## src/rtl/branch_resolve_pkg.sv

```systemverilog
// Shared types and constants for the branch-resolve slice: slot layout,
// address width, counter width and the sequential PC increment.
package branch_resolve_pkg;

  localparam int BR_XLEN  = 32;
  localparam int BR_CNT_W = 32;

  // Fall-through distance for a non-taken / non-branch instruction.
  localparam logic [BR_XLEN-1:0] BR_PC_INC = BR_XLEN'(4);

  // One in-flight fetch prediction travelling with its instruction.
  typedef struct packed {
    logic               valid;
    logic [BR_XLEN-1:0] pc;
    logic               pred;
    logic [BR_XLEN-1:0] target;
    logic               btbhit;
  } slot_t;

  localparam slot_t SLOT_RESET = '0;

  function automatic slot_t make_slot(input logic [BR_XLEN-1:0] pc,
                                      input logic               pred,
                                      input logic [BR_XLEN-1:0] target,
                                      input logic               btbhit);
    slot_t s;
    s.valid  = 1'b1;
    s.pc     = pc;
    s.pred   = pred;
    s.target = target;
    s.btbhit = btbhit;
    return s;
  endfunction

endpackage

```

## src/rtl/branch_resolve_if.sv

```systemverilog
// Bus between the fetch/decode/execute pipeline and the branch-resolve block.
// master = pipeline side, slave = branch_resolve.
interface branch_resolve_if
  import branch_resolve_pkg::*;
#(
  parameter int XLEN  = BR_XLEN,
  parameter int CNT_W = BR_CNT_W
);

  // fetch-stage prediction
  logic             F_PC_valid_unused_placeholder_n;
  logic [XLEN-1:0]  F_PC;
  logic             F_Predict;
  logic [XLEN-1:0]  F_PCPredict;
  logic             F_BtbHit;
  // pipeline control
  logic             StallD;
  logic             StallE;
  // execute-stage resolution
  logic             E_Branch;
  logic             E_Taken;
  logic [XLEN-1:0]  E_PCBranch;
  // flush / redirect
  logic             Mispredict;
  logic [XLEN-1:0]  RedirectPC;
  logic             FlushD;
  logic             FlushE;
  // predictor update port
  logic             UpdValid;
  logic [XLEN-1:0]  UpdPC;
  logic [XLEN-1:0]  UpdTarget;
  logic             UpdTaken;
  // performance counters
  logic [CNT_W-1:0] BranchCount;
  logic [CNT_W-1:0] MispredCount;

  modport master (
    output F_PC, F_Predict, F_PCPredict, F_BtbHit, StallD, StallE,
           E_Branch, E_Taken, E_PCBranch,
    input  Mispredict, RedirectPC, FlushD, FlushE,
           UpdValid, UpdPC, UpdTarget, UpdTaken, BranchCount, MispredCount
  );

  modport slave (
    input  F_PC, F_Predict, F_PCPredict, F_BtbHit, StallD, StallE,
           E_Branch, E_Taken, E_PCBranch,
    output Mispredict, RedirectPC, FlushD, FlushE,
           UpdValid, UpdPC, UpdTarget, UpdTaken, BranchCount, MispredCount
  );

endinterface

```

## src/rtl/branch_resolve_pred_slot.sv

```systemverilog
// One prediction slot register mirroring a pipeline register.
// Priority: kill (valid cleared) > hold > bubble (valid cleared) > load.
// Kill and bubble only drop valid; the payload fields keep their old values.
module branch_resolve_pred_slot
  import branch_resolve_pkg::*;
(
  input  logic  Clk,
  input  logic  Rst,
  input  logic  kill_i,
  input  logic  hold_i,
  input  logic  bubble_i,
  input  slot_t load_i,
  output slot_t slot_o
);

  slot_t slot_q, slot_d;

  // Next-slot selection by control priority.
  always_comb begin
    slot_d = slot_q;
    if (kill_i) begin
      slot_d.valid = 1'b0;
    end else if (!hold_i) begin
      if (bubble_i) begin
        slot_d.valid = 1'b0;
      end else begin
        slot_d = load_i;
      end
    end
  end

  // Slot register, cleared asynchronously.
  always_ff @(posedge Clk or posedge Rst) begin
    if (Rst) begin
      slot_q <= SLOT_RESET;
    end else begin
      slot_q <= slot_d;
    end
  end

  assign slot_o = slot_q;

endmodule

```

## src/rtl/branch_resolve.sv

```systemverilog
// Execute-stage branch resolution: carries fetch predictions through D and E,
// detects mispredictions, drives flush/redirect, emits a registered predictor
// update pulse and keeps saturating branch/mispredict counters.
// The slot struct is sized by BR_XLEN, so XLEN must stay equal to BR_XLEN.
module branch_resolve
  import branch_resolve_pkg::*;
#(
  parameter int XLEN  = BR_XLEN,
  parameter int CNT_W = BR_CNT_W
) (
  input logic             Clk,
  input logic             Rst,
  branch_resolve_if.slave bus
);

  slot_t            sd_q, se_q, sd_load;
  logic             resolve, mispredict, upd_fire;
  logic             dir_wrong, tgt_wrong;
  logic [XLEN-1:0]  redirect_pc;
  logic             upd_valid_q;
  logic [XLEN-1:0]  upd_pc_q, upd_target_q;
  logic             upd_taken_q;
  logic [CNT_W-1:0] branch_cnt_q, mispred_cnt_q;
  // BTB hit travels with the slot for downstream consumers; nothing here reads it.
  logic             unused_btbhit;

  function automatic logic [CNT_W-1:0] sat_inc(input logic [CNT_W-1:0] v);
    return (&v) ? v : v + CNT_W'(1);
  endfunction

  assign sd_load       = make_slot(bus.F_PC, bus.F_Predict, bus.F_PCPredict, bus.F_BtbHit);
  assign unused_btbhit = se_q.btbhit;

  // D slot: loads from fetch unless D stalls; killed on mispredict.
  branch_resolve_pred_slot u_slot_d (
    .Clk      (Clk),
    .Rst      (Rst),
    .kill_i   (mispredict),
    .hold_i   (bus.StallD),
    .bubble_i (1'b0),
    .load_i   (sd_load),
    .slot_o   (sd_q)
  );

  // E slot: takes D's slot, or a bubble when D stalls but E advances.
  branch_resolve_pred_slot u_slot_e (
    .Clk      (Clk),
    .Rst      (Rst),
    .kill_i   (mispredict),
    .hold_i   (bus.StallE),
    .bubble_i (bus.StallD),
    .load_i   (sd_q),
    .slot_o   (se_q)
  );

  // Compare the carried prediction against the resolved outcome in E.
  always_comb begin
    resolve    = se_q.valid & ~bus.StallE;
    dir_wrong  = bus.E_Taken != se_q.pred;
    tgt_wrong  = bus.E_Taken & (se_q.target != bus.E_PCBranch);
    // A non-branch that was predicted taken is an aliased BTB hit: redirect it.
    mispredict = resolve & (bus.E_Branch ? (dir_wrong | tgt_wrong) : se_q.pred);
    upd_fire   = resolve & bus.E_Branch;
  end

  // Correct next PC; forced to zero whenever there is no mispredict.
  always_comb begin
    redirect_pc = '0;
    if (mispredict) begin
      redirect_pc = (bus.E_Branch & bus.E_Taken) ? bus.E_PCBranch : se_q.pc + BR_PC_INC;
    end
  end

  // Predictor update register: one pulse per resolved branch, data held otherwise.
  always_ff @(posedge Clk or posedge Rst) begin
    if (Rst) begin
      upd_valid_q  <= 1'b0;
      upd_pc_q     <= '0;
      upd_target_q <= '0;
      upd_taken_q  <= 1'b0;
    end else begin
      upd_valid_q <= upd_fire;
      if (upd_fire) begin
        upd_pc_q     <= se_q.pc;
        upd_target_q <= bus.E_PCBranch;
        upd_taken_q  <= bus.E_Taken;
      end
    end
  end

  // Saturating performance counters.
  always_ff @(posedge Clk or posedge Rst) begin
    if (Rst) begin
      branch_cnt_q  <= '0;
      mispred_cnt_q <= '0;
    end else begin
      if (upd_fire)   branch_cnt_q  <= sat_inc(branch_cnt_q);
      if (mispredict) mispred_cnt_q <= sat_inc(mispred_cnt_q);
    end
  end

  assign bus.Mispredict   = mispredict;
  assign bus.RedirectPC   = redirect_pc;
  assign bus.FlushD       = mispredict;
  assign bus.FlushE       = mispredict;
  assign bus.UpdValid     = upd_valid_q;
  assign bus.UpdPC        = upd_pc_q;
  assign bus.UpdTarget    = upd_target_q;
  assign bus.UpdTaken     = upd_taken_q;
  assign bus.BranchCount  = branch_cnt_q;
  assign bus.MispredCount = mispred_cnt_q;

endmodule

```

## src/flat_wrapper.sv

```systemverilog
// flat-port wrapper written by rule: the top's interface ports become plain ports
module branch_resolve_flat import branch_resolve_pkg::*;
#(
  parameter int XLEN  = BR_XLEN,
  parameter int CNT_W = BR_CNT_W
)
  (Clk, Rst, bus_F_PC, bus_F_Predict, bus_F_PCPredict, bus_F_BtbHit, bus_StallD, bus_StallE, bus_E_Branch, bus_E_Taken, bus_E_PCBranch, bus_Mispredict, bus_RedirectPC, bus_FlushD, bus_FlushE, bus_UpdValid, bus_UpdPC, bus_UpdTarget, bus_UpdTaken, bus_BranchCount, bus_MispredCount);
  branch_resolve_if #(.XLEN(XLEN), .CNT_W(CNT_W)) bus_i ();
  input logic Clk;
  input logic Rst;
  input wire logic [$bits(bus_i.F_PC)-1:0] bus_F_PC;
  input wire logic [$bits(bus_i.F_Predict)-1:0] bus_F_Predict;
  input wire logic [$bits(bus_i.F_PCPredict)-1:0] bus_F_PCPredict;
  input wire logic [$bits(bus_i.F_BtbHit)-1:0] bus_F_BtbHit;
  input wire logic [$bits(bus_i.StallD)-1:0] bus_StallD;
  input wire logic [$bits(bus_i.StallE)-1:0] bus_StallE;
  input wire logic [$bits(bus_i.E_Branch)-1:0] bus_E_Branch;
  input wire logic [$bits(bus_i.E_Taken)-1:0] bus_E_Taken;
  input wire logic [$bits(bus_i.E_PCBranch)-1:0] bus_E_PCBranch;
  output wire logic [$bits(bus_i.Mispredict)-1:0] bus_Mispredict;
  output wire logic [$bits(bus_i.RedirectPC)-1:0] bus_RedirectPC;
  output wire logic [$bits(bus_i.FlushD)-1:0] bus_FlushD;
  output wire logic [$bits(bus_i.FlushE)-1:0] bus_FlushE;
  output wire logic [$bits(bus_i.UpdValid)-1:0] bus_UpdValid;
  output wire logic [$bits(bus_i.UpdPC)-1:0] bus_UpdPC;
  output wire logic [$bits(bus_i.UpdTarget)-1:0] bus_UpdTarget;
  output wire logic [$bits(bus_i.UpdTaken)-1:0] bus_UpdTaken;
  output wire logic [$bits(bus_i.BranchCount)-1:0] bus_BranchCount;
  output wire logic [$bits(bus_i.MispredCount)-1:0] bus_MispredCount;
  assign bus_i.F_PC = bus_F_PC;
  assign bus_i.F_Predict = bus_F_Predict;
  assign bus_i.F_PCPredict = bus_F_PCPredict;
  assign bus_i.F_BtbHit = bus_F_BtbHit;
  assign bus_i.StallD = bus_StallD;
  assign bus_i.StallE = bus_StallE;
  assign bus_i.E_Branch = bus_E_Branch;
  assign bus_i.E_Taken = bus_E_Taken;
  assign bus_i.E_PCBranch = bus_E_PCBranch;
  assign bus_Mispredict = bus_i.Mispredict;
  assign bus_RedirectPC = bus_i.RedirectPC;
  assign bus_FlushD = bus_i.FlushD;
  assign bus_FlushE = bus_i.FlushE;
  assign bus_UpdValid = bus_i.UpdValid;
  assign bus_UpdPC = bus_i.UpdPC;
  assign bus_UpdTarget = bus_i.UpdTarget;
  assign bus_UpdTaken = bus_i.UpdTaken;
  assign bus_BranchCount = bus_i.BranchCount;
  assign bus_MispredCount = bus_i.MispredCount;
  branch_resolve #(.XLEN(XLEN), .CNT_W(CNT_W)) u_core (.Clk(Clk), .Rst(Rst), .bus(bus_i));
endmodule
```

## config.mk

```make
export PLATFORM = ihp-sg13g2
export DESIGN_NAME = branch_resolve_flat
export DESIGN_NICKNAME = d
export VERILOG_FILES = /design/src/rtl/branch_resolve_pkg.sv /design/src/rtl/branch_resolve_if.sv /design/src/rtl/branch_resolve_pred_slot.sv /design/src/rtl/branch_resolve.sv /design/src/flat_wrapper.sv
export SDC_FILE = /design/constraint.sdc
export NUM_CORES = 1
export LEC_CHECK = 0
export ABC_AREA = 0
export BUFFER_PORTS_ARGS = -buffer_cell sg13g2_buf_2
export CAP_MARGIN = 20
export CELL_PAD_IN_SITES_DETAIL_PLACEMENT = 0
export CELL_PAD_IN_SITES_GLOBAL_PLACEMENT = 1
export CORE_MARGIN = 22
export CORE_UTILIZATION = 46
export CTS_CLUSTER_SIZE = 6
export DETAILED_ROUTE_END_ITERATION = 16
export PLACE_DENSITY_LB_ADDON = 0.05
export SETUP_SLACK_MARGIN = 0.5
export SYNTH_ARGS = -nofsm -noshare
export SYNTH_HDL_FRONTEND = slang
export SYNTH_SLANG_ARGS = --single-unit
```

## constraint.sdc

```tcl
create_clock -name Clk -period 8.3 [get_ports Clk]
set_input_delay 1.66 -clock Clk [delete_from_list [all_inputs] [get_ports Clk]]
set_output_delay 1.66 -clock Clk [all_outputs]
set_load 0.02 [all_outputs]
```

## ihp-sg13g2_excerpts/config.mk

```make
# Some lines of ihp-sg13g2/config.mk
# A value set with ?= is a default, which the design's own settings replace.
export DONT_USE_CELLS += \
sg13g2_lgcp_1 \
sg13g2_sighold \
sg13g2_slgcp_1 \
sg13g2_dfrbp_2
export MIN_ROUTING_LAYER    ?= Metal2
export MAX_ROUTING_LAYER    ?= Metal5
```

## ihp-sg13g2_excerpts/tech.lef

```lef
# Some lines of ihp-sg13g2/lef/sg13g2_tech.lef
LAYER Metal2
  TYPE ROUTING ;
  DIRECTION VERTICAL ;
  PITCH 0.48 ;
  WIDTH 0.20 ;
END Metal2
LAYER Metal3
  TYPE ROUTING ;
  DIRECTION HORIZONTAL ;
  PITCH 0.42 ;
  WIDTH 0.20 ;
END Metal3
LAYER Metal4
  TYPE ROUTING ;
  DIRECTION VERTICAL ;
  PITCH 0.48 ;
  WIDTH 0.20 ;
END Metal4
LAYER Metal5
  TYPE ROUTING ;
  DIRECTION HORIZONTAL ;
  PITCH 0.42 ;
  WIDTH 0.20 ;
END Metal5
# Some lines of ihp-sg13g2/lef/sg13g2_stdcell.lef
SITE CoreSite
  CLASS CORE ;
  SIZE 0.48 BY 3.78 ;
END CoreSite
```

## ihp-sg13g2_excerpts/setRC.tcl

```tcl
# Some lines of ihp-sg13g2/setRC.tcl
# kohm/um and pF/um, for estimates until the routed wires are extracted.
set_layer_rc -layer Metal2 -resistance 2.53519E-03 -capacitance 1.69121E-04
set_layer_rc -layer Metal3 -resistance 1.54329E-03 -capacitance 1.82832E-04
set_layer_rc -layer Metal4 -resistance 6.31424E-04 -capacitance 1.66454E-04
set_layer_rc -layer Metal5 -resistance 6.84051E-04 -capacitance 8.57431E-05
set_wire_rc -signal -resistance 2.07259E-03 -capacitance 1.73072E-04
set_wire_rc -clock -resistance 2.48603E-03 -capacitance 1.44812E-04
```

## ihp-sg13g2_excerpts/cells.lib

```liberty
/* Excerpt of the cell library that the flow read, with its values unchanged. Cells: for some kinds
   of gate, the type with the most instances after synthesis of the first run. It also covers part
   of the worst setup path after synthesis of the first run. Some of that path's arcs have their
   delay table, in full. Of an arc's conditions, only those that set its delay on the path are kept.
   Everything else is left out. */
/* ihp-sg13g2/lib/sg13g2_stdcell_typ_1p20V_25C.lib */
library (sg13g2_stdcell_typ_1p20V_25C) {
  delay_model : table_lookup;
  capacitive_load_unit (1,pf);
  leakage_power_unit : "1pW";
  time_unit : "1ns";
  voltage_unit : "1V";
  nom_temperature : 25;
  nom_voltage : 1.2;
  operating_conditions (sg13g2_stdcell_typ_1p20V_25C) {
    process : 1;
    temperature : 25;
    voltage : 1.2;
  }
  lu_table_template (TIMING_DELAY_7x7ds1) {
    variable_1 : input_net_transition;
    variable_2 : total_output_net_capacitance;
  }
  cell (sg13g2_buf_1) {
    area : 7.2576;
    pin (X) {
      direction : "output";
      function : "A";
      timing () {
        related_pin : "A";
        timing_sense : positive_unate;
        timing_type : combinational;
        cell_rise (TIMING_DELAY_7x7ds1) {
          index_1 ("0.0186, 0.0966, 0.174, 0.3294, 0.6408, 1.263, 2.5074");
          index_2 ("0.001, 0.0234, 0.039, 0.0648, 0.108, 0.18, 0.3");
          values ( \
            "0.0497009, 0.115315, 0.158891, 0.230819, 0.350969, 0.551218, 0.884669", \
            "0.0829743, 0.149228, 0.192875, 0.26469, 0.385024, 0.585176, 0.91895", \
            "0.103788, 0.170779, 0.214343, 0.286279, 0.406452, 0.606907, 0.940268", \
            "0.132908, 0.202704, 0.246186, 0.317797, 0.437829, 0.63809, 0.971759", \
            "0.172056, 0.249008, 0.292117, 0.363637, 0.483223, 0.683356, 1.01661", \
            "0.224761, 0.315172, 0.358203, 0.429152, 0.5489, 0.747993, 1.08054", \
            "0.295565, 0.406667, 0.45348, 0.525325, 0.64542, 0.845755, 1.1786" \
          );
        }
      }
    }
    pin (A) {
      direction : "input";
      capacitance : 0.00226339;
    }
  }
  cell (sg13g2_dfrbpq_1) {
    area : 48.9888;
    cell_leakage_power : 510.516;
    pin (Q) {
      direction : "output";
      function : "IQ";
    }
    pin (CLK) {
      direction : "input";
      capacitance : 0.00276968;
    }
    pin (D) {
      direction : "input";
      capacitance : 0.00141962;
    }
    pin (RESET_B) {
      direction : "input";
      capacitance : 0.00508666;
    }
    ff (IQ,IQN) {
      clear : "RESET_B'";
      clocked_on : "CLK";
      next_state : "D";
    }
  }
  cell (sg13g2_mux2_1) {
    area : 18.144;
    cell_leakage_power : 246.339;
    pin (X) {
      direction : "output";
      function : "(!S*A0)+(S*A1)";
    }
    pin (A0) {
      direction : "input";
      capacitance : 0.00278055;
    }
    pin (A1) {
      direction : "input";
      capacitance : 0.00288461;
    }
    pin (S) {
      direction : "input";
      capacitance : 0.00505031;
    }
  }
  cell (sg13g2_nor2_1) {
    area : 7.2576;
    cell_leakage_power : 82.9235;
    pin (Y) {
      direction : "output";
      function : "!(A+B)";
    }
    pin (A) {
      direction : "input";
      capacitance : 0.00304068;
    }
    pin (B) {
      direction : "input";
      capacitance : 0.00291906;
    }
  }
  cell (sg13g2_nor3_1) {
    area : 9.072;
    pin (Y) {
      direction : "output";
      function : "!(A+B+C)";
      timing () {
        related_pin : "A";
        timing_sense : negative_unate;
        timing_type : combinational;
        cell_fall (TIMING_DELAY_7x7ds1) {
          index_1 ("0.0186, 0.0966, 0.174, 0.3294, 0.6408, 1.263, 2.5074");
          index_2 ("0.001, 0.0234, 0.039, 0.0648, 0.108, 0.18, 0.3");
          values ( \
            "0.0278029, 0.0786997, 0.112268, 0.167292, 0.258999, 0.411497, 0.665395", \
            "0.0590057, 0.125673, 0.161481, 0.217407, 0.309087, 0.461483, 0.715203", \
            "0.0774816, 0.161785, 0.203353, 0.263944, 0.358093, 0.510699, 0.764345", \
            "0.102843, 0.216692, 0.26917, 0.342482, 0.448096, 0.60715, 0.861856", \
            "0.136892, 0.296937, 0.368279, 0.46441, 0.595926, 0.780998, 1.05418", \
            "0.17963, 0.408639, 0.510187, 0.642554, 0.821055, 1.05737, 1.38524", \
            "0.229591, 0.550907, 0.699447, 0.892119, 1.14014, 1.46802, 1.89721" \
          );
        }
      }
    }
    pin (A) {
      direction : "input";
      capacitance : 0.00301098;
    }
    pin (B) {
      direction : "input";
      capacitance : 0.00302226;
    }
    pin (C) {
      direction : "input";
      capacitance : 0.00289876;
    }
  }
  cell (sg13g2_xnor2_1) {
    area : 14.5152;
    cell_leakage_power : 194.767;
    pin (Y) {
      direction : "output";
      function : "!(A^B)";
    }
    pin (A) {
      direction : "input";
      capacitance : 0.00562179;
    }
    pin (B) {
      direction : "input";
      capacitance : 0.00508831;
    }
  }
  cell (sg13g2_xor2_1) {
    area : 14.5152;
    pin (X) {
      direction : "output";
      function : "(A^B)";
      timing () {
        related_pin : "A";
        timing_sense : positive_unate;
        timing_type : combinational;
        when : "!B";
        cell_fall (TIMING_DELAY_7x7ds1) {
          index_1 ("0.0186, 0.0966, 0.174, 0.3294, 0.6408, 1.263, 2.5074");
          index_2 ("0.001, 0.0234, 0.039, 0.0648, 0.108, 0.18, 0.3");
          values ( \
            "0.0876569, 0.14919, 0.184604, 0.242274, 0.338195, 0.498148, 0.764441", \
            "0.116582, 0.179129, 0.214719, 0.272396, 0.368409, 0.528318, 0.794548", \
            "0.136023, 0.200303, 0.236138, 0.293985, 0.390034, 0.549977, 0.81617", \
            "0.163493, 0.231387, 0.267732, 0.325972, 0.422253, 0.582286, 0.848592", \
            "0.200369, 0.275194, 0.312101, 0.370525, 0.467085, 0.627113, 0.893646", \
            "0.24492, 0.331652, 0.371307, 0.431074, 0.527331, 0.686868, 0.953072", \
            "0.297372, 0.403567, 0.447461, 0.510673, 0.610219, 0.771022, 1.03849" \
          );
        }
      }
    }
    pin (A) {
      direction : "input";
      capacitance : 0.00574527;
    }
    pin (B) {
      direction : "input";
      capacitance : 0.00513561;
    }
  }
}
```

; Yosys cells after proc, flatten, opt, wreduce, memory -nomap -nowiden
; Index checks and enable logic that the tools add are counted.
[totals]
regBits = 264
latch_bits = 0
ram_bits = 0
romBits = 0
elab_cells = 49
memories = 0
[op_classes]
add_sub_neg = 3
multipliers = 0
div_mod_pow = 0
n_lt_le_gt_ge = 0
n_eq_ne = 4
shift = 0
mux = 9
bitwise_logic = 11
n_reduce_logical = 6
[ops]
columns = op, count
row1 = $mux W67, 2
row2 = $mux W66, 1
row3 = $add A32 B1 Y32 const B, 2
row4 = $mux W32, 2
row5 = $reduce_and A32 Y1, 2
row6 = $add A32 B3 Y32 const B, 1
row7 = $ne A32 B32 Y1, 1
row8 = $reduce_and A2 Y1, 3
row9 = $and A1 B1 Y1, 5
row10 = $not A1 Y1, 5
row11 = $mux W1, 4
row12 = $ne A2 B1 Y1 const B, 2
row13 = $reduce_and A3 Y1, 1
row14 = $ne A1 B1 Y1, 1
row15 = $or A1 B1 Y1, 1

; Logic depth before layout (Yosys ltp)
; Gate-level depths: netlist of the first run.
[logic_depth]
word_depth = 7
depth_mapped = 10
ltp_nobuf = 7

; Cells and area by module
; A second synthesis of the first run with hierarchy kept.
[unflattened]
cells_unflattened = 973
hier_area_um2 = 21887.1
[modules_own_cells]
columns = mod, n_inst, cells_each, area_per_inst_um2, seq_area_each_um2
row1 = branch_resolve, 1, 681, 12561.1, 6368.5
row2 = branch_resolve_pred_slot, 2, 146, 4663.0, 3282.2

; Worst setup path before layout of the first run
; No wires, ideal clock.
[synth_path]
path_kind = input port to output port
start = input bus_E_PCBranch[26]
end = output bus_RedirectPC[12]
arrival_time_ps = 2598
required_ps = 6640
setup_slack_ps = 4042
path_stages = 8
path_buffers = 2
path_cell_list = xor2_1 nor4_1 and4_1 nand3_1 buf_4 nand2_1 buf_1 nor3_1
[synth_via]
elab_chain_len = 6
[synth_rtl]
columns = element, line_no
row1 = "start, declared", flat_wrapper.sv:19  ; input wire logic [$bits(bus_i.E_PCBranch)-1:0] bus_E_PCBranch;
row2 = $ne A32 B32 Y1, branch_resolve.sv:60  ; tgt_wrong = bus.E_Taken & (se_q.target != bus.E_PCBranch);
row3 = $and A1 B1 Y1, branch_resolve.sv:60
row4 = $or A1 B1 Y1, branch_resolve.sv:62  ; mispredict = resolve & (bus.E_Branch ? (dir_wrong | tgt_wrong) : se_q.pred);
row5 = $mux W1, branch_resolve.sv:62
row6 = $and A1 B1 Y1, branch_resolve.sv:62
row7 = $mux W32, branch_resolve.sv:69  ; if (mispredict) begin
row8 = "end, declared", flat_wrapper.sv:21  ; output wire logic [$bits(bus_i.RedirectPC)-1:0] bus_RedirectPC;
; Every way passes these cells.

; Final worst setup path of the first run
[layout_path]
start = input bus_E_PCBranch[15]
end = output bus_RedirectPC[21]
; Same word-level chain as after synthesis.

; Use of the excerpt's cells after synthesis of the first run
[synth_cells_by_type]
columns = lib_cell, count, area_um2
row1 = dfrbpq_1, 262, 12835.1
row2 = mux2_1, 193, 3501.8
row3 = xnor2_1, 97, 1408.0
row4 = nor2_1, 68, 493.5
row5 = buf_1, 37, 268.5
row6 = nor3_1, 28, 254.0
row7 = xor2_1, 23, 333.8
row8 = types not in the excerpt (23), 259, 2703.5
row9 = total, 967, 21798.2

; Worst setup path after synthesis of the first run, arc by arc
; No wires, ideal clock.
[synth_path_start]
path_kind = input port to output port
port_arrival_ns = 1.6600
[synth_arcs]
columns = lib_cell, arc, edge_in_out, input_slew_ns, fanout, load_pF, arc_delay_ns, t_out_ns
row1 = xor2_1, A->X, fall->fall, 0.0000, 1, 0.0030, 0.0863, 1.7463
row2 = nor4_1, A->Y, fall->rise, 0.0435, 1, 0.0026, 0.1425, 1.8888
row3 = and4_1, D->X, rise->rise, 0.1078, 1, 0.0031, 0.1785, 2.0672
row4 = nand3_1, B->Y, rise->fall, 0.0397, 1, 0.0036, 0.0760, 2.1432
row5 = buf_4, A->X, fall->fall, 0.0706, 8, 0.0241, 0.1036, 2.2468
row6 = nand2_1, B->Y, fall->rise, 0.0348, 5, 0.0128, 0.0672, 2.3140
row7 = buf_1, A->X, rise->rise, 0.0687, 10, 0.0297, 0.1547, 2.4687
row8 = nor3_1, A->Y, rise->fall, 0.1293, 1, 0.0200, 0.1297, 2.5984
[synth_capture]
arrival_time_ns = 2.5984
required_ns = 6.6400
setup_slack_ns = 4.0416

==> out/qor.yml, run 1 <==
die_h_um: 261.7
htreeDepth: 3
peakVddDrop_uv: 1979
routed_wirelength_mm: 46.22
hold_depth: 1
die_w_um: 261.7
worstPathArrival_ns: 3.34
netlist_instances: 967
top_level_ports: 269
antenna_found_initial: 0
fillCellCount: 2417
hold_buffers: 0
worst_path_max_delay_cell: "nor4_1"
r2r_end: "u_core.u_slot_d.slot_o[47]"
final_core_util: 0.5684
ant_nets: 0
grt_pass1_vias: 9068
cts_tree: "done"
core_um2: 46850
clkTransAtPathRegs_ns: 0.02
gp_congestion: 0.5900
layout.nets: 1428
worstPathCellList: "buf_2, xnor2_1, nand4_1, nor4_1, nand3_1, nand2_1, buf_1, buf_1, nor3_1, buf_2"
dpl_cell_area_um2: 24230
p_per_area_nw_per_um2: 153.8
max_freq_ghz: 0.1999
synth_fp_nets: 1071
crit_fanout: 8
avgViaCountPerCell: 6.030
end_kind: "output port"
drv_cap: 0
wl_per_cell_um: 34.83
drv_fanout: 0
status: "complete, no violations"
vias: 8002
p_leak_nw: 1468
r2r_slack_ns: 5.54
drive_above_1_share: 0.2502
grt_setup_unrepaired: "false"
grt_usage: 0.08814
cpPeakStageDelay_ns: 0.25
numPortBuffers: 267
diodes: 0
dr.first_iter.drc_count: 268
startpoint_type: "input pin"
period_share: 0.6027
postLayoutCellArea_um2: 26630
tightest_slew_ns: 0.4135
synth_area_um2: 21800
dieArea_um2: 68480
drc: 0
hold_viol_final: 0
worstHoldPathType: "flip-flop to flip-flop"
r2r-start: "u_core.u_slot_e.slot_o[16]"
wl_metal2_mm: 24.63
area_growth_syn_to_layout_pct: 22.17
wl_metal3_mm: 21.35
yosysWarningCount: 1
clk_latency_ns: 0.32
cts_root_buf: "buf_8"
finalSetupViolations: 0
relSlewSlack: 0.8351
grt.overflow.total: 0
reg2reg_depth: 11
grt_max_degree: 9
clock_path_buffers: 3
cts_made_buffers: 53
hp-start: "u_core.bus.MispredCount[27]"
initial_core_util: 0.4653
fin_worst_skew_ns: 0.01064
drtPass1Iterations: 4
grt_pass1_wl_mm: 68.64
n_tap_cell: 0
hold_end: "u_core.bus.MispredCount[27]"
yosysUniqueCellTypes: 30
post_cts_resized: 0
final.setup.tns_ns: 0
maxSlewViolCount: 0
rows: 57
crit_type: "input pin to output port"
yosysSeqAreaShare: 0.5888
required_ns: 6.64
synth-seq-cells: 262
dr_wl_metal4_um: 240
maxUsedRoutingLayer: "Metal4"
post-dp-hpwl_mm: 37.39
avgSynthCellArea_um2: 22.54
cts.sinks: 262
postCtsSetupRepairBufs: 0
timing.final.crit_period_ns: 5.002
-- per-layer routing --
layer | GRT usage | vias up
Metal5 | 0 | -
Metal4 | 0 | 0
Metal3 | 0.1465 | 45
Metal2 | 0.2128 | 3690
Metal1 | - | 4267
-- stage by stage --
step	std cells	total power [mW]	setup WS [ns]	hold slack [ns]
floorplan	967	2.576	2.007	0.2767
global placement	1269	2.794	3.288	0.2768
detailed placement	1269	2.800	3.286	0.2785
CTS	1327	4.121	3.280	0.2847
global route	1327	4.230	3.141	0.3010
finish	1327	4.095	3.298	0.2843
-- worst max-delay path, delay by kind of cell --
kind,cells,cell delay (ns)
xor+xnor,1,0.10
buf+inv,4,0.64
simple gates,5,0.93
-- sequential cells by signal, summed over array words and instances (netlist names) --
| register | count |
|---|---|
| u_core.u_slot_d.slot_o | 66 |
| u_core.u_slot_e.slot_o | 66 |
| u_core.bus.BranchCount | 32 |
| u_core.bus.MispredCount | 32 |
| u_core.bus.UpdPC | 32 |
| u_core.bus.UpdTarget | 32 |
| u_core.bus.UpdTaken | 1 |
| u_core.bus.UpdValid | 1 |
-- synthesized netlist by cell type --
master | count | share of area
buf_1 | 37 | 0.012
or4_1 | 1 | 0.00067
and3_1 | 10 | 0.0058
and2_1 | 25 | 0.010
mux2_1 | 193 | 0.16
nor2_1 | 68 | 0.023
or2_1 | 2 | 0.00083
inv_1 | 24 | 0.0060
a21oi_2 | 1 | 0.00067
nor3_2 | 2 | 0.0015
nand3_1 | 33 | 0.014
nand2_1 | 30 | 0.010
dfrbpq_1 | 262 | 0.59
xnor2_1 | 97 | 0.065
nand3b_1 | 4 | 0.0023
nand4_1 | 40 | 0.020
nor2b_1 | 4 | 0.0017
nand2b_1 | 2 | 0.00083
nor3_1 | 28 | 0.012
buf_4 | 6 | 0.0040
nor4_2 | 4 | 0.0040
and4_1 | 13 | 0.0087
a21o_1 | 4 | 0.0023
or3_1 | 1 | 0.00058
buf_2 | 10 | 0.0042
xor2_1 | 23 | 0.015
buf_8 | 11 | 0.012
nor4_1 | 8 | 0.0040
a21oi_1 | 18 | 0.0075
o21ai_1 | 6 | 0.0025
-- worst max path at each step --
stage                             startpoint                        end  slack (ns)
after global placement    bus_E_PCBranch[15]         bus_RedirectPC[19]        3.29
after CTS                 bus_E_PCBranch[15]         bus_RedirectPC[21]        3.28
final                     bus_E_PCBranch[15]         bus_RedirectPC[21]        3.30
after detailed placement  bus_E_PCBranch[15]         bus_RedirectPC[19]        3.29
after floorplan                          Rst  u_core.bus.BranchCount[0]        2.01
after global routing       bus_E_PCBranch[1]         bus_RedirectPC[17]        3.14
-- where the power goes --
group	internal (mW)	total, mW	switching [mW]
combinational	0.290	0.573	0.283
sequential	2.07	2.20	0.136
clock	0.914	1.32	0.405
total	3.27	4.10	0.824
-- cell usage in the layout (no fill, tap or decap), types with 6 or more instances in the layout --
cell      instances
a21oi_1          18
and2_1           25
and3_1           10
and4_1           13
buf_1            99
buf_16           48
buf_2           267
buf_8             9
dfrbpq_1        262
inv_1            24
mux2_1          193
nand2_1          30
nand3_1          33
nand4_1          40
nor2_1           68
nor3_1           28
nor4_1            8
o21ai_1           6
xnor2_1          97
xor2_1           23
-- layout make-up --
type / count / area, µm² / share of cell area
Sequential cell: 262 / 12840 / 0.4820
Multi-Input combinational cell: 617 / 8127 / 0.3052
Timing Repair Buffer: 366 / 3141 / 0.1179
Clock buffer: 57 / 2390 / 0.08973
Inverter: 24 / 130.6 / 0.004906
Clock inverter: 1 / 7.258 / 0.0002725
-- kinds of logic after synthesis --
family / count (synthesis) / synth area share
flops: 262 / 0.5888
simple gates: 275 / 0.1193
buf+inv: 88 / 0.03837
xor+xnor: 120 / 0.07991
mux: 193 / 0.1606
compound gates: 29 / 0.01298
(Power assumes the default switching activity.)
==> run 2: changes to the inputs <==
- clock period: 8.3 -> 4.75 ns (I/O delays scaled with it)
==> run 2 against run 1 <==
Against the previous run: count of clock-buffer cells in the layout stayed put; sequential cell count stayed put; clock skew fell by 0.0040 ns; critical path depth up 1; global-route usage is essentially flat; clock power up 74%; combinational power rose by 74%; sequential share of layout area hardly changed; first-iteration DRC count up 15%; largest cell class unchanged.
==> out/qor.yml, run 2 (synthesis gave the netlist of run 1 again) <==
startpoint_type: "input pin"
vias: 7942  # -0.75%
drv_cap: 0  # unchanged
crit_fanout: 8  # unchanged
n_tap_cell: 0  # unchanged
grt_max_degree: 9  # unchanged
final_cell_count_no_fill: 1326  # -0.075%
initial_core_util: 0.4653  # unchanged
cpPeakStageDelay_ns: 0.23  # -0.02 ns
grt.overflow.total: 0  # unchanged
worstPathCellList: "buf_2, xnor2_1, nand4_1, nor4_1, nand3_1, nand2_1, buf_1, buf_1, buf_1, nor2_1, buf_2"
gp_congestion: 0.5861  # -0.66%
layout_commonest_cell: "buf_2"
fin_ws_ns: 1.184  # -2.114 ns
worstHoldPathType: "flip-flop to flip-flop"
peakVddDrop_uv: 4141  # +110%
postCtsSetupRepairBufs: 0  # unchanged
wl_metal3_mm: 21.17  # -0.83%
hold_end: "u_core.bus.MispredCount[28]"
fin_worst_skew_ns: 0.006599  # -0.004037 ns
r2r_end: "u_core.u_slot_d.slot_o[9]"
path_delay_family: "buffers and inverters"
wl_per_cell_um: 34.76  # -0.21%
r2r_slack_ns: 2.48  # -3.06 ns
grt_pass1_vias: 8980  # -0.97%
dr.first_iter.drc_count: 309  # +15%
worst_path_max_delay_cell: "nor4_1"
hp-start: "u_core.bus.MispredCount[28]"
timing.final.crit_period_ns: 3.566
wl_metal2_mm: 24.77  # +0.58%
finalPower_mw: 7.151  # +75%
grt_usage: 0.08816  # about the same
dieArea_um2: 68480  # unchanged
ant_nets: 0  # unchanged
htreeDepth: 3  # unchanged
cts_root_buf: "buf_8"
p_leak_nw: 1469  # +0.11%
drive_above_1_share: 0.2519  # +0.001697
p_per_area_nw_per_um2: 268.6  # +75%
hold_viol_final: 0  # unchanged
hold_buffers: 0  # unchanged
cts_made_buffers: 53  # unchanged
finalSetupViolations: 0  # unchanged
drc: 0  # unchanged
routed_wirelength_mm: 46.09  # -0.28%
clock_path_buffers: 3  # unchanged
relSlewSlack: 0.8217  # -0.01342
hold_depth: 1  # unchanged
crit_type: "input pin to output port"
clkTransAtPathRegs_ns: 0.02  # about the same
path_buf_inv: 5  # +1
avgViaCountPerCell: 5.989  # -0.67%
grt_pass1_wl_mm: 68.10  # -0.80%
r2r-start: "u_core.u_slot_e.slot_o[10]"
tightest_slew_ns: 0.4471  # +0.03366 ns
layout.nets: 1427  # -0.070%
cts_tree: "done"
cpMostUsedCell: "buf_1"
grt_setup_unrepaired: "false"
period_share: 0.7507
diodes: 0  # unchanged
die_w_um: 261.7  # unchanged
rows: 57  # unchanged
dp.cells: 1268  # -0.079%
antenna_found_initial: 0  # unchanged
pre_cts_ws_ns: 1.157  # -2.129 ns
maxSlewViolCount: 0  # unchanged
reg2reg_depth: 10  # -1
status: "complete, no violations"
required_ns: 3.80  # -2.84 ns
clk_latency_ns: 0.31  # about the same
max_freq_ghz: 0.2804
post_cts_resized: 0  # unchanged
core_um2: 46850  # unchanged
final_cell_mix: "buf_2 (268), dfrbpq_1 (262), mux2_1 (193)"
dpl_cell_area_um2: 24230  # about the same
drtPass1Iterations: 4  # unchanged
numPortBuffers: 267  # unchanged
final.setup.tns_ns: 0  # unchanged
top_level_ports: 269  # unchanged
postLayoutCellArea_um2: 26630  # about the same
end_kind: "output port"
die_h_um: 261.7  # unchanged
worstPathArrival_ns: 2.62  # -0.72 ns
dr_wl_metal4_um: 144  # -40%
post-dp-hpwl_mm: 37.17  # -0.57%
cp_num_cells: 11  # +1
cts.sinks: 262  # unchanged
drv_fanout: 0  # unchanged
area_growth_syn_to_layout_pct: 22.15  # about the same
[run 2: changes by cell type in the layout (fill, tap and decap cells not counted), sizes merged]
cell	before	now
buf	423	422
[run 2: power breakdown]
group          switching, mW  total, mW  internal [mW]
registers              0.242       3.85           3.61
clock network          0.704       2.30           1.60
logic                  0.490      0.997          0.506
[run 2: layout make-up]
cell class | instances | area (µm²)
inverter | 24 | 132.5
timing repair buffer | 365 | 3135
multi-input combinational | 617 | 8127
fill | 2404 | 20220
clock inverter | 1 | 7.258
clock buffer | 57 | 2390
sequential | 262 | 12840
[run 2: how the worst max path moves through the flow]
stage,startpoint,to
after floorplan,Rst,u_core.bus.BranchCount[0]
after global placement,bus_E_PCBranch[15],bus_RedirectPC[11]
after detailed placement,bus_E_PCBranch[15],bus_RedirectPC[4]
after CTS,bus_E_PCBranch[15],bus_RedirectPC[4]
after global routing,bus_E_PCBranch[15],bus_RedirectPC[9]
final,bus_E_PCBranch[15],bus_RedirectPC[9]
[run 2: routing by layer]
layer	vias to the layer above	share of wire	track usage
Metal2	3636	0.54	0.2142
Metal4	0	0.0031	0
Metal1	4276	-	-
Metal3	30	0.46	0.1454
Metal5	-	0	0
[run 2: per-stage QoR]
step,hold slack [ns],util
floorplan,0.2767,-
global placement,0.2768,0.5172
detailed placement,0.2833,0.5172
CTS,0.2894,0.5683
global route,0.2972,0.5683
finish,0.2855,0.5683
